### src/rtl/uart_pkg.sv
// Shared UART definitions: receiver state encoding,
// default bit timing and 8N1 frame constants.
package uart_pkg;

    typedef enum logic [2:0] {
        ST_RECOVER,
        ST_IDLE,
        ST_START,
        ST_DATA,
        ST_STOP
    } uart_state_e;

    localparam int UART_DEFAULT_CLOCKS_PER_BIT = 40;
    localparam int UART_DATA_BITS              = 8;
    localparam int UART_STOP_IDX               = 9;

    function automatic logic maj3(
        input logic a,
        input logic b,
        input logic c
    );
        return (a & b) | (a & c) | (b & c);
    endfunction

endpackage

### src/rtl/sync_ff2.sv
// Two-flop synchronizer for a single asynchronous input,
// with a selectable reset value.
module sync_ff2 #(
    parameter logic RESET_VAL = 1'b0
) (
    input  logic clk_i,
    input  logic rst_ni,
    input  logic d_i,
    output logic q_o
);

    logic meta_q;
    logic sync_q;

    // Two-stage capture of the asynchronous input.
    always_ff @(posedge clk_i or negedge rst_ni) begin
        if (!rst_ni) begin
            meta_q <= RESET_VAL;
            sync_q <= RESET_VAL;
        end else begin
            meta_q <= d_i;
            sync_q <= meta_q;
        end
    end

    assign q_o = sync_q;

endmodule

### src/rtl/uart_rx.sv
// 8N1 UART receiver: oversampled, majority-voted bits,
// byte/framing-error pulses and a break level output.
module uart_rx
    import uart_pkg::*;
#(
    parameter int CLOCKS_PER_BIT = UART_DEFAULT_CLOCKS_PER_BIT
) (
    input  logic       clock,
    input  logic       reset_n,
    input  logic       rx_reset,
    input  logic       rx_serial,
    output logic [7:0] out_byte,
    output logic       out_byte_ready,
    output logic       out_framing_error,
    output logic       out_break,
    output logic       out_idle
);

    localparam int CW = $clog2(CLOCKS_PER_BIT);
    localparam int H  = CLOCKS_PER_BIT / 2;

    localparam logic [CW-1:0] CNT_LAST = CW'(CLOCKS_PER_BIT - 1);
    localparam logic [CW-1:0] CNT_S0   = CW'(H - 1);
    localparam logic [CW-1:0] CNT_S1   = CW'(H);
    localparam logic [CW-1:0] CNT_DEC  = CW'(H + 1);
    localparam logic [2:0]    IDX_LAST = 3'(UART_DATA_BITS - 1);

    logic rxs;

    sync_ff2 #(
        .RESET_VAL(1'b1)
    ) u_sync (
        .clk_i (clock),
        .rst_ni(reset_n),
        .d_i   (rx_serial),
        .q_o   (rxs)
    );

    uart_state_e   state_q;
    logic [CW-1:0] bit_cnt_q;
    logic [2:0]    bit_idx_q;
    logic [7:0]    shreg_q;
    logic          samp0_q;
    logic          samp1_q;
    logic [7:0]    byte_q;
    logic          ready_q;
    logic          ferr_q;
    logic          brk_q;

    logic dec_d;
    logic at_dec;
    logic at_last;

    assign dec_d   = maj3(samp0_q, samp1_q, rxs);
    assign at_dec  = (bit_cnt_q == CNT_DEC);
    assign at_last = (bit_cnt_q == CNT_LAST);

    // Framing FSM with bit timing, vote, shift register and outputs.
    always_ff @(posedge clock or negedge reset_n) begin
        if (!reset_n) begin
            state_q   <= ST_RECOVER;
            bit_cnt_q <= '0;
            bit_idx_q <= '0;
            shreg_q   <= '0;
            samp0_q   <= 1'b1;
            samp1_q   <= 1'b1;
            byte_q    <= '0;
            ready_q   <= 1'b0;
            ferr_q    <= 1'b0;
            brk_q     <= 1'b0;
        end else if (rx_reset) begin
            state_q   <= ST_RECOVER;
            bit_cnt_q <= '0;
            bit_idx_q <= '0;
            shreg_q   <= '0;
            ready_q   <= 1'b0;
            ferr_q    <= 1'b0;
            brk_q     <= 1'b0;
        end else begin
            ready_q <= 1'b0;
            ferr_q  <= 1'b0;
            if (bit_cnt_q == CNT_S0) samp0_q <= rxs;
            if (bit_cnt_q == CNT_S1) samp1_q <= rxs;
            unique case (state_q)
                ST_RECOVER: begin
                    if (rxs) brk_q <= 1'b0;
                    if (!rxs) begin
                        bit_cnt_q <= '0;
                    end else if (at_last) begin
                        bit_cnt_q <= '0;
                        state_q   <= ST_IDLE;
                    end else begin
                        bit_cnt_q <= bit_cnt_q + 1'b1;
                    end
                end
                ST_IDLE: begin
                    bit_cnt_q <= '0;
                    if (!rxs) state_q <= ST_START;
                end
                ST_START: begin
                    if (at_dec && dec_d) begin
                        bit_cnt_q <= '0;
                        state_q   <= ST_IDLE;
                    end else if (at_last) begin
                        bit_cnt_q <= '0;
                        bit_idx_q <= '0;
                        state_q   <= ST_DATA;
                    end else begin
                        bit_cnt_q <= bit_cnt_q + 1'b1;
                    end
                end
                ST_DATA: begin
                    if (at_dec) shreg_q <= {dec_d, shreg_q[7:1]};
                    if (at_last) begin
                        bit_cnt_q <= '0;
                        if (bit_idx_q == IDX_LAST) begin
                            state_q <= ST_STOP;
                        end else begin
                            bit_idx_q <= bit_idx_q + 1'b1;
                        end
                    end else begin
                        bit_cnt_q <= bit_cnt_q + 1'b1;
                    end
                end
                ST_STOP: begin
                    if (at_dec) begin
                        bit_cnt_q <= '0;
                        if (dec_d) begin
                            byte_q  <= shreg_q;
                            ready_q <= 1'b1;
                            state_q <= ST_IDLE;
                        end else if (shreg_q == '0) begin
                            brk_q   <= 1'b1;
                            state_q <= ST_RECOVER;
                        end else begin
                            ferr_q  <= 1'b1;
                            state_q <= ST_RECOVER;
                        end
                    end else begin
                        bit_cnt_q <= bit_cnt_q + 1'b1;
                    end
                end
                default: begin
                    bit_cnt_q <= '0;
                    state_q   <= ST_RECOVER;
                end
            endcase
        end
    end

    assign out_byte          = byte_q;
    assign out_byte_ready    = ready_q;
    assign out_framing_error = ferr_q;
    assign out_break         = brk_q;
    assign out_idle          = (state_q == ST_IDLE);

endmodule
### config.mk
export PLATFORM = asap7
export DESIGN_NAME = uart_rx
export DESIGN_NICKNAME = d
export VERILOG_FILES = /design/src/rtl/uart_pkg.sv /design/src/rtl/sync_ff2.sv /design/src/rtl/uart_rx.sv
export SDC_FILE = /design/constraint.sdc
export NUM_CORES = 1
export LEC_CHECK = 0
export BUFFER_PORTS_ARGS = -buffer_cell BUFx4_ASAP7_75t_R
export CORE_MARGIN = 1.5
export CORE_UTILIZATION = 59
export CORNER = BC
export CTS_CLUSTER_DIAMETER = 20
export DETAILED_ROUTE_END_ITERATION = 16
export GPL_ROUTABILITY_DRIVEN = 0
export PLACE_DENSITY_LB_ADDON = 0.1
export SYNTH_ARGS = -nofsm -noshare
export SYNTH_HDL_FRONTEND = slang
export SYNTH_HIERARCHICAL = 1
export SYNTH_MINIMUM_KEEP_SIZE = 0
export SYNTH_SLANG_ARGS = --single-unit
### constraint.sdc
# times in ps, capacitances in fF
create_clock -name clock -period 215 [get_ports clock]
set_input_delay 32.25 -clock clock [delete_from_list [all_inputs] [get_ports clock]]
set_output_delay 32.25 -clock clock [all_outputs]
set_load 2 [all_outputs]
Yosys cells after proc, flatten, opt, wreduce, memory -nomap -nowiden
Cells that the tools add are included.
- input port bits: 4
- word-level logic and storage cells: 96
- flip-flop bits (word level): 35
- output and inout port bits: 12
- mux-type cells: 41
- eq/ne operators: 21
- reduce and logical (&&, ||, !) cells: 14
- bitwise gates (word level): 6
- add/subtract/negate cells: 2
- operator list (cell ; number):
    $mux 3 ; 14
    $mux 6 ; 5
    $ne 3x3->1 const B ; 10
    $mux 8 ; 3
    $pmux 6 s4 ; 1
    $eq 6x5->1 const B ; 3
    $mux 1 ; 15
    $pmux 3 s5 ; 1
    $reduce_and 5->1 ; 2
    $logic_not 8->1 ; 1
    $reduce_and 7->1 ; 1
    $add 6x1->6 const B ; 1
    $eq 3x2->1 const B ; 2
    $eq 3x3->1 const B ; 2
    $eq 6x6->1 const B ; 1
    $pmux 3 s2 ; 1
    $reduce_and 2->1 ; 3
    $reduce_bool 3->1 ; 2
    $ne 4x4->1 const B ; 1
    $reduce_and 4->1 ; 1
    $reduce_bool 2->1 ; 2
    $add 3x1->3 const B ; 1
    $and 1x1->1 ; 3
    $eq 3x1->1 const B ; 1
    6 further kinds ; 7

Depth between registers and ports, before layout
Gate-level depths: netlist of run 1.
- word-level depth: 7
- gate-level depth with buffers: 8
- depth with buffers taken out: 7

Cells and area by module
Netlist of run 1, hierarchy kept.
- modules (own cells, without submodules) (module ; cells each ; area an instance (um^2) ; sequential area each (um^2) ; times used):
    uart_rx ; 189 ; 26.521 ; 12.510 ; 1
    sync_ff2 ; 5 ; 0.948 ; 0.758 ; 1

Worst setup path after synthesis of run 1
No wires, ideal clock.
- path type: reg-to-reg
- start point: register bit_cnt_q[1]
- end point: register state_q[0]
- cell stages (with the launch flop): 7
- path buffers: 0
- setup time: 14.5 ps
- required time: 200.5 ps
- clock period less this slack: 203.3 ps
- arrival: 188.7 ps
- path slack: 11.7 ps
- path through: DFFASRHQNx1 > INVx1 > OR3x1 > OR3x2 > OAI21x1 > AND5x1 > OR3x2
- cells in the longest elaborated chain, start to end: 5
- elaborated cells between the ends (all ways): 11
- those cells by class: eq/ne: 6; mux: 3; reduce/logical: 2
- RTL lines (element ; RTL line ; source):
    start: declaration ; uart_rx.sv:40 ; logic [CW-1:0] bit_cnt_q;
    start signal: assignment ; uart_rx.sv:93 ; bit_cnt_q <= bit_cnt_q + 1'b1;
    start signal: assignment ; uart_rx.sv:109 ; bit_cnt_q <= bit_cnt_q + 1'b1;
    start signal: assignment ; uart_rx.sv:122 ; bit_cnt_q <= bit_cnt_q + 1'b1;
    $eq 6x5->1 ; uart_rx.sv:55 ; assign at_dec = (bit_cnt_q == CNT_DEC);
    $logic_and 1x1->1 ; uart_rx.sv:101 ; if (at_dec && dec_d) begin
    $mux 3 ; uart_rx.sv:101 ;
    $pmux 3 s5 ; uart_rx.sv:84 ; unique case (state_q)
    $mux 3 ; uart_rx.sv:71 ; end else if (rx_reset) begin
    end signal: assignment ; uart_rx.sv:72 ; state_q <= ST_RECOVER;
    end signal: assignment ; uart_rx.sv:103 ; state_q <= ST_IDLE;
    end signal: assignment ; uart_rx.sv:107 ; state_q <= ST_DATA;
    end: declaration ; uart_rx.sv:39 ; uart_state_e state_q;
Parallel ways exist; a longest one is shown, timed or not.
A chain may end at the register's enable or synchronous reset.

Worst setup path in the final report of run 1
- start point: register bit_cnt_q[0]
- end point: register state_q[1]
Same word-level chain as after synthesis.

==> impl_results.md, run 1 <==
* Outcome: finished clean
* Tot GR Track Use at 6.60%
* Gate count after technology mapping at 194
* Worst hold path cell count at 2
* Register clock-pin slew on the reported worst setup and hold paths at 25 ps
* Slew @ Worst Pin at 66.1 ps
* Slew Limit Headroom at 79.3%
* Critical Path RT at 244 ps
* Mapped Area at 27.5 sq um
* Largest net degree at the start of global routing at 36
* Die Span X at 9.82 um
* Global-route wire length before repair at 829 um
* Hold_sp: rx_serial
* Leakage at 17.6 nW
* Die Ht at 9.82 um
* Max-cap violations at 0
* Worst EP arrival at 240 ps
* Clk sinks at 35
* Clock skew at 3.10 ps
* Vias in the first global route at 1786
* F_max at 4.74 GHz
* TNS Setup at 0 ps
* Post-route ant nets at 0
* Fillers at 228
* # IOs at 16
* RSZ-0062 raised after global routing: no
* Crit. End Element: flop
* Port Buffers at 15
* GRT Residual Overflow at 0
* Length of the first detailed-routing pass in iterations at 3
* Final Power at 0.000579 W
* Peak VDD IR at 4660 uV
* Average vias per placed instance at 6.49
* Hold Fails Final Rpt at 0
* Final Slew Violations at 0
* Setup Viol. Count Final at 0
* M2 Wirelength at 190 um
* Reg-to-Reg End: state_q[1]$_DFFE_PN0P_
* Die area at 96.5 sq um
* Startpoint Class: flop
* DR iter-0 viols at 36
* Most frequent cells in the layout: DFFASRHQNx1 (35), TIEHIx1 (35), INVx1 (29)
* Hold Crit Endpoint: u_sync/meta_q$_DFF_PN1_
* Core area at 44.1 sq um
* Sequential fraction of the synthesis area at 48.3%
* Area growth from synthesis to layout at 22.7%
* CTS Buf Count at 5
* Post-Route Utilization at 76.4%
* Antenna diodes at 0
* DR DRC count at 0
* Peak fanout along the critical path at 5
* Library cells used by synthesis at 33
* Detail Route M4 WL at 54 um
* Power Density at 17200 mW/mm^2
* Routed wire length per instance at 1.67 um
* Fraction of layout cells with a size suffix above 1 at 31.9%
* Vias at 2019
* CTS tree: done
* Tcrit/Tclk final at 98.2%
* RR Startpoint: bit_cnt_q[0]$_DFF_PN0_
* M3 wire length at 263 um
* Synth warn at 33
* Post-Route WL at 519 um
* Post-synthesis sequential element count at 35
* Row count at 24
* Worst setup path class: reg2reg
* Clock buffer depth at 2
* Initial core utilization at 62.3%
* CTS Root Cell: BUFx2
* Skew-Pair Late Insertion Delay at 39 ps
* Final min period at 211 ps
* H-tree level count at 2
* Hold WC Path Type: in2reg
* FF-to-FF setup slack at 4 ps
* Post-DP HPWL at 390 um
* Worst Reg-to-Reg Cells at 6
* Syn avg cell area at 0.142 sq um
* Nets at 266
critical path, cell delays in order (launching register included):
cell	delay [ps]
DFFASRHQNx1	59
OR3x1	28
OR4x1	34
OA21x2	24
NOR2x2	11
AND5x1	30
AO21x2	13
per-stage QoR:
| stage | instance area, sq um | setup WS, ps | cells | hold WS [ps] |
|---|---|---|---|---|
| 5_1_grt | 33.7 | 0.354 | 311 | 3.20 |
| 2_1_floorplan | 28.9 | 11.7 | 227 | 6.46 |
| 4_1_cts | 33.3 | 2.99 | 306 | 1.92 |
| 6_report | 33.7 | 3.97 | 311 | 5.68 |
| 3_3_place_gp | 32.3 | 5.76 | 295 | 34.7 |
| 3_5_place_dp | 32.3 | 0.528 | 295 | 34.5 |
Yosys cell counts (all sizes together):
master,n,area [sq um]
DFFASRHQN,35,13.3
INV,31,1.41
NAND2,18,1.57
OA21,14,1.43
AND3,13,1.17
AO21,12,1.06
OR3,11,0.991
BUF,8,0.714
NOR2,7,0.729
OA211,7,0.816
OR4,6,0.612
AND4,5,0.510
OAI21,5,0.583
AND5,4,0.467
OR2,3,0.262
AND2,2,0.175
NAND3,2,0.321
TIEHI,2,0.0875
XNOR2,2,0.321
AO22,1,0.131
AO32,1,0.117
AO33,1,0.146
MAJ,1,0.131
NOR3,1,0.160
OR5,1,0.117
XOR2,1,0.160
worst max-delay path by stage:
| stage | from | cells after the start | slack [ps] | end |
|---|---|---|---|---|
| after floorplan | bit_cnt_q[1]$_DFF_PN0_ | 6 | 12 | state_q[0]$_DFFE_PN0P_ |
| after global placement | bit_cnt_q[1]$_DFF_PN0_ | 6 | 6 | state_q[1]$_DFFE_PN0P_ |
| after detailed placement | bit_cnt_q[1]$_DFF_PN0_ | 6 | 0.5 | state_q[0]$_DFFE_PN0P_ |
| after CTS | bit_cnt_q[0]$_DFF_PN0_ | 6 | 3 | state_q[1]$_DFFE_PN0P_ |
| after global routing | bit_cnt_q[0]$_DFF_PN0_ | 6 | 0.4 | state_q[1]$_DFFE_PN0P_ |
| final | bit_cnt_q[0]$_DFF_PN0_ | 6 | 4 | state_q[1]$_DFFE_PN0P_ |
flip-flops by register name (all words and copies together), names as in the netlist:
signal and flops:
out_byte 8, shreg_q 8, bit_cnt_q 6, bit_idx_q 3, state_q 3, out_break 1
out_byte_ready 1, out_framing_error 1, samp0_q 1, samp1_q 1, u_sync/meta_q 1, u_sync/q_o 1
cell families (layout without fill, tap and decap cells):
family | count (synthesis) | after routing | share of synthesized area [%]
buf+inv | 39 | 75 | 7.75
other cells | 2 | 35 | 0.318
flops | 35 | 35 | 48.3
simple gates | 73 | 73 | 25.8
fa+ha+maj | 1 | 1 | 0.478
xor+xnor | 3 | 3 | 1.75
compound gates | 41 | 41 | 15.6
report_power, final:
group / internal [W] / switching [W] / total [W]
Combinational: 0.000114 / 0.000107 / 0.000221
Sequential: 0.000181 / 0.0000207 / 0.000201
Clock: 0.0000715 / 0.0000856 / 0.000157
timing repair:
item	in CTS	in global routing
hold buffers	1	1
setup buffers	2	4
hold endpoints to repair	1	4
setup endpoints to repair	6	4
cloned	0	0
gates resized for setup	0	0
final cells by class:
type | count | area, sq um | share of cell area, %
Clock inverter | 1 | 0.0875 | 0.260
Sequential cell | 35 | 13.3 | 39.4
Inverter | 31 | 1.41 | 4.20
Tap cell | 48 | 1.40 | 4.15
Multi-Input combinational cell | 118 | 12.0 | 35.6
Tie cell | 35 | 1.53 | 4.54
Timing Repair Buffer | 36 | 3.34 | 9.91
Clock buffer | 7 | 0.671 | 1.99
layer usage:
layer	global-route usage, %	part of all wire [%]	vias up
M1	-	-	760
M2	15.4	37	1108
M3	12.8	51	135
M4	2.15	10	16
M5	1.71	1.9	0
M6	0	0	0
M7	0	0	-
Power figures use the tool's default switching activity.
==> inputs of run 2 (changes only) <==
--- a/config.mk
+++ b/config.mk
@@ -6,6 +6,7 @@
 export NUM_CORES = 1
 export LEC_CHECK = 0
 export BUFFER_PORTS_ARGS = -buffer_cell BUFx4_ASAP7_75t_R
+export CORE_ASPECT_RATIO = 1.2
 export CORE_MARGIN = 1.5
 export CORE_UTILIZATION = 59
 export CORNER = BC
==> run 2 against run 1 <==
- clock-buffer cell count increased by 1
- combinational power decreased by 6%
- clock power increased by 32%
- design area increased by 0.48%
- final cell count increased by 0.64%
- via count decreased by 2.3%
- sequential share of layout area decreased by 0.19 points
- core utilization decreased by 1.6 points
- critical path depth unchanged
- clock skew increased by 0.26 ps
- critical endpoint unchanged
==> impl_results.md, run 2 (synthesis results as in run 1) <==
* Outcome: finished clean
* Skew-Pair Late Insertion Delay at 38 ps (about the same)
* Clock buffer depth at 2 (unchanged)
* H-tree level count at 2 (unchanged)
* Final Slew Violations at 0 (unchanged)
* Area growth from synthesis to layout at 23.2%
* Startpoint Class: flop
* DR DRC count at 0 (unchanged)
* Row count at 27 (+13%)
* Nets at 262 (-1.5%)
* Clock skew at 3.36 ps (+0.264 ps)
* Register clock-pin slew on the reported worst setup and hold paths at 23 ps (-2 ps)
* DR iter-0 viols at 36 (unchanged)
* GRT Residual Overflow at 0 (unchanged)
* Critical Path RT at 240 ps (-4 ps)
* RSZ-0062 raised after global routing: no
* Setup Viol. Count Final at 0 (unchanged)
* Fraction of layout cells with a size suffix above 1 at 31.3% (-0.67 points)
* Tcrit/Tclk final at 97.4% (-0.74 points)
* Detail Route M4 WL at 30 um (-44%)
* Length of the first detailed-routing pass in iterations at 3 (unchanged)
* Slew Limit Headroom at 79.6% (+0.23 points)
* Global-route wire length before repair at 825 um (-0.48%)
* Leakage at 17.6 nW (-0.12%)
* DP Cell Count at 304 (+3.1%)
* CTS Buf Count at 5 (unchanged)
* Routed wire length per instance at 1.60 um (-4.1%)
* Clk sinks at 35 (unchanged)
* Die Span X at 9.23 um (-6.1%)
* Core area at 45.3 sq um (+2.7%)
* Largest net degree at the start of global routing at 36 (unchanged)
* Initial core utilization at 60.7% (-1.6 points)
* M3 wire length at 296 um (+13%)
* Final non-filler cell total at 313 (+0.64%)
* Vias at 1972 (-2.3%)
* Average vias per placed instance at 6.30 (-3.0%)
* Die area at 96.7 sq um (+0.17%)
* Die Ht at 10.5 um (+6.6%)
* Top Metal Used: M5
* Peak VDD IR at 5280 uV (+13%)
* Worst EP arrival at 235 ps (-5 ps)
* Hold Fails Final Rpt at 0 (unchanged)
* Slew @ Worst Pin at 65.4 ps (-0.742 ps)
* Port Buffers at 15 (unchanged)
* Post-Route WL at 501 um (-3.5%)
* Tot GR Track Use at 6.48% (-0.12 points)
* Hold WC Path Type: in2async
* Peak fanout along the critical path at 4 (-1)
* CTS tree: done
* M2 Wirelength at 165 um (-13%)
* # IOs at 16 (unchanged)
* TNS Setup at 0 ps (unchanged)
* Hold_ws at 2.76 ps (-2.92 ps)
* Post-DP HPWL at 392 um (+0.51%)
* Post-route ant nets at 0 (unchanged)
* CTS Root Cell: BUFx2
* Vias in the first global route at 1875 (+5.0%)
* Power Density at 18300 mW/mm^2 (+6.4%)
* Max-cap violations at 0 (unchanged)
* F_max at 4.77 GHz (+0.76%)
* Crit. End Element: flop
* Worst setup path class: reg2reg
* Fillers at 241 (+5.7%)
* Most frequent cells in the layout: DFFASRHQNx1 (35), TIEHIx1 (35), INVx1 (29)
* Final min period at 209 ps (-1.58 ps)
* Antenna diodes at 0 (unchanged)
==> run 2: changes by cell type in the layout (fill, tap and decap cells not counted), sizes merged <==
cell  previous run  this run
BUF             43        40
INV             32        31
==> run 2: metrics by stage <==
stage	util, %	power (W)	instance area, sq um	worst slack [ps]
floorplan	-	0.000371	28.9	11.7
global placement	72.2	0.000411	32.7	10.7
detailed placement	72.2	0.000414	32.7	6.79
CTS	74.8	0.000620	33.8	2.28
global route	74.8	0.000638	33.9	2.36
finish	74.8	0.000619	33.9	5.55
==> run 2: final cells by class <==
| type | instances | area [sq um] | area share [%] |
|---|---|---|---|
| Inverter | 31 | 1.41 | 4.18 |
| Tie cell | 35 | 1.53 | 4.52 |
| Timing Repair Buffer | 32 | 3.00 | 8.87 |
| Tap cell | 54 | 1.57 | 4.65 |
| Sequential cell | 35 | 13.3 | 39.2 |
| Clock buffer | 8 | 1.06 | 3.14 |
| Multi-Input combinational cell | 118 | 12.0 | 35.4 |
==> run 2: path summary, 6_finish.rpt <==
path                                    startpoint                      end  slack, ps  depth (start not counted)
setup / recovery            bit_cnt_q[1]$_DFF_PN0_   state_q[1]$_DFFE_PN0P_          6                          6
min in group clock                       rx_serial  u_sync/meta_q$_DFF_PN1_          8                          2
max in group asynchronous                  reset_n      samp0_q$_DFFE_PN1P_        176                          1
hold reg to reg            u_sync/meta_q$_DFF_PN1_     u_sync/q_o$_DFF_PN1_         33                          1
hold / removal                             reset_n  out_byte[6]$_DFFE_PN0P_          3                          1
setup reg to reg            bit_cnt_q[1]$_DFF_PN0_   state_q[1]$_DFFE_PN0P_          6                          6
==> run 2: critical path: stages (launching register included) <==
cell and delay [ps]:
DFFASRHQNx1 55, OR3x1 30, OR4x1 34, OA21x2 23
NOR2x2 11, AND5x1 30, AO21x2 13
==> run 2: repair_timing <==
| action | 4_1_cts | 5_1_grt |
|---|---|---|
| setup buffers | 0 | 0 |
| endpoints found under the hold margin | 1 | 0 |
| gates resized for setup | 0 | 1 |
| hold buffers | 1 | 0 |
| endpoints found under the setup margin | 0 | 4 |
==> run 2: where the power goes <==
part / internal (W) / switching [W] / total, W
logic: 0.000106 / 0.000101 / 0.000207
registers: 0.000181 / 0.0000241 / 0.000205
clock network: 0.000125 / 0.0000820 / 0.000207
total: 0.000412 / 0.000207 / 0.000619
==> run 2: routing by layer <==
metal | up-vias | track usage [%]
M4 | 13 | 1.74
M5 | 0 | 1.52
M1 | 752 | -
M6 | 0 | 0
M7 | - | 0
M3 | 95 | 15.6
M2 | 1112 | 12.2
==> inputs of run 3 (changes only) <==
--- a/config.mk
+++ b/config.mk
@@ -6,13 +6,16 @@
 export NUM_CORES = 1
 export LEC_CHECK = 0
 export BUFFER_PORTS_ARGS = -buffer_cell BUFx4_ASAP7_75t_R
+export CELL_PAD_IN_SITES_DETAIL_PLACEMENT = 2
+export CELL_PAD_IN_SITES_GLOBAL_PLACEMENT = 2
 export CORE_ASPECT_RATIO = 1.2
 export CORE_MARGIN = 1.5
-export CORE_UTILIZATION = 59
+export CORE_UTILIZATION = 41
 export CORNER = BC
 export CTS_CLUSTER_DIAMETER = 20
 export DETAILED_ROUTE_END_ITERATION = 16
 export GPL_ROUTABILITY_DRIVEN = 0
+export HOLD_SLACK_MARGIN = 15.0
 export PLACE_DENSITY_LB_ADDON = 0.1
 export SYNTH_ARGS = -nofsm -noshare
 export SYNTH_HDL_FRONTEND = slang
==> run 3 against run 2 <==
- worst hold slack improved by 18 ps
- sequential cell count unchanged
- maximum frequency decreased by 1.0%
- total power fell by 3.1%
- sequential power is 4% lower
- die area rose by 30%
- critical path depth unchanged
- sequential share of layout area shrank 0.78 points
- design area grew 2.0%
- final cell count increased by 5.4%
==> impl_results.md, run 3 (synthesis results as in run 1) <==
* Peak fanout along the critical path at 14 (+10)
* DR iter-0 viols at 72 (+100%)
* Average vias per placed instance at 6.04 (-4.2%)
* Global-route wire length before repair at 990 um (+20%)
* CTS tree: done
* M3 wire length at 362 um (+22%)
* Post-Route WL at 606 um (+21%)
* Tcrit/Tclk final at 98.4% (+1.0 points)
* DR DRC count at 0 (unchanged)
* Leakage at 18.0 nW (+2.5%)
* Final worst slack at 3.36 ps (-2.19 ps)
* CP peak stage delay at 53 ps (-2 ps)
* Most used cell, CP: BUFx3
* M2 Wirelength at 206 um (+25%)
* Outcome: finished clean
* Most frequent cells in the layout: DFFASRHQNx1 (35), TIEHIx1 (35), INVx1 (29)
* CTS Buf Count at 5 (unchanged)
* Sequential share of power at 32.8% (-0.3 points)
* Clock buffer depth at 2 (unchanged)
* Hold_ws at 20.4 ps (+17.6 ps)
* Clock skew at 3.17 ps (-0.194 ps)
* CTS Root Cell: BUFx2
* Port Buffers at 15 (unchanged)
* Tot GR Track Use at 6.26% (-0.21 points)
* Post-route ant nets at 0 (unchanged)
* Die area at 125 sq um (+30%)
* Die Ht at 12.0 um (+14%)
* Comb power frac at 38.8% (+5.4 points)
* # IOs at 16 (unchanged)
* Max-cap violations at 0 (unchanged)
* Worst Reg-to-Reg Cells at 6 (unchanged)
* Fraction of layout cells with a size suffix above 1 at 33.1% (+1.8 points)
* Initial core utilization at 42.7% (-18 points)
* Power Density at 17400 mW/mm^2 (-5.0%)
* Row count at 32 (+19%)
* Length of the first detailed-routing pass in iterations at 2 (-1)
* Internal at 0.000386 W (-6.5%)
* H-tree level count at 2 (unchanged)
* Core area at 64.4 sq um (+42%)
* Crit-path cells: BUFx3, OR3x1, OR3x2, BUFx3, NOR2x2, OA21x2
* Worst hold path cell count at 3
* Critical Path RT at 241 ps (about the same)
* Worst setup path class: reg2reg
* GRT Residual Overflow at 0 (unchanged)
* Skew-Pair Late Insertion Delay at 39 ps (about the same)
* Antenna diodes at 0 (unchanged)
* Hold_sp: rx_serial
* Vias in the first global route at 2037 (+8.6%)
* Hold Fails Final Rpt at 0 (unchanged)
* Slew @ Worst Pin at 64.0 ps (-1.38 ps)
* RSZ-0062 raised after global routing: yes
* RR Startpoint: bit_cnt_q[0]$_DFF_PN0_
* Slew Limit Headroom at 80.0% (+0.43 points)
* Pre-CTS WS at 7.55 ps (+0.752 ps)
* P_sw at 0.000214 W (+3.5%)
* Setup Viol. Count Final at 0 (unchanged)
* Crit path from: bit_cnt_q[0]$_DFF_PN0_
* Final Slew Violations at 0 (unchanged)
* Post-DP HPWL at 465 um (+19%)
* Nets at 269 (+2.7%)
* Post-Route Utilization at 53.6% (-21 points)
* Final min period at 212 ps (+2.19 ps)
* Startpoint Class: flop
* Routed wire length per instance at 1.84 um (+15%)
* Area growth from synthesis to layout at 25.7%
* Crit. End Element: flop
* Slowest stage cell, crit path: DFFASRHQNx1
* F_max at 4.73 GHz (-1.0%)
* Hold WC Path Type: in2reg
* Die Span X at 10.5 um (+13%)
* Peak VDD IR at 3050 uV (-42%)
* Sw frac at 35.7% (+2.3 points)
* Clk sinks at 35 (unchanged)
* Largest net degree at the start of global routing at 33 (-8.3%)
* Worst EP arrival at 238 ps (+3 ps)
* Detail Route M4 WL at 28 um (-6.7%)
* Clock network power share at 28.4% (-5.1 points)
* Vias at 1992 (+1.0%)
* Register clock-pin slew on the reported worst setup and hold paths at 24 ps (about the same)
-- run 3: cell types whose count changed in the layout (fill, tap and decap cells not counted), sizes merged --
| cell | delta |
|---|---|
| INV | +1 |
| BUF | +6 |
-- run 3: path summary, 6_finish.rpt --
path,to,slack [ps]
min reg2reg,u_sync/q_o$_DFF_PN1_,36
max,out_byte[1]$_DFFE_PN0P_,3
min,u_sync/meta_q$_DFF_PN1_,20
max reg2reg,out_byte[1]$_DFFE_PN0P_,3
max in group asynchronous,out_byte[3]$_DFFE_PN0P_,147
min in group asynchronous,out_byte[4]$_DFFE_PN0P_,26
-- run 3: power groups by stage --
stage,sequential (W),clock (W),combinational [W]
after floorplan,0.000193,0,0.000178
after global placement,0.000210,0,0.000204
after detailed placement,0.000211,0,0.000206
after CTS,0.000205,0.000173,0.000210
after global routing,0.000198,0.000180,0.000243
final,0.000197,0.000170,0.000233
-- run 3: per-stage QoR --
| stage | TNS, ps | total power (W) | instance area [sq um] | instances |
|---|---|---|---|---|
| finish | 0 | 0.000600 | 34.5 | 330 |
| global route | -7.24 | 0.000621 | 34.5 | 330 |
| CTS | 0 | 0.000588 | 34.2 | 327 |
| detailed placement | 0 | 0.000417 | 33.0 | 314 |
| global placement | 0 | 0.000414 | 33.0 | 314 |
| floorplan | 0 | 0.000371 | 28.9 | 227 |
-- run 3: cell type report --
type | count | area (sq um)
fillers | 479 | 29.8
inverters | 31 | 1.41
multi-input cells | 118 | 12.0
flip-flops and latches | 35 | 13.3
clock buffers | 7 | 0.773
repair buffers | 39 | 3.62
tie cells | 35 | 1.53
well taps | 64 | 1.87
clock inverters | 1 | 0.0729
-- run 3: worst max-delay path, delay by kind of cell (launching register included) --
| family | cells | cell delay, ps |
|---|---|---|
| simple gates | 3 | 81 |
| compound gates | 1 | 23 |
| buf+inv | 2 | 38 |
| flops | 1 | 53 |
-- run 3: what timing repair did --
| item | in CTS | in global routing |
|---|---|---|
| hold buffers | 5 | 0 |
| endpoints found under the hold margin | 36 | 0 |
| resized for setup | 0 | 1 |
| setup endpoints to repair | 0 | 7 |
| setup buffers | 0 | 3 |
-- run 3: metal layers --
| layer | global-route usage [%] | up-vias | share of wire, % |
|---|---|---|---|
| M1 | - | 766 | - |
| M2 | 11.4 | 1130 | 34 |
| M3 | 15.4 | 81 | 60 |
| M4 | 1.63 | 15 | 4.6 |
| M5 | 1.49 | 0 | 1.5 |
| M6 | 0 | 0 | 0 |
| M7 | 0 | - | 0 |
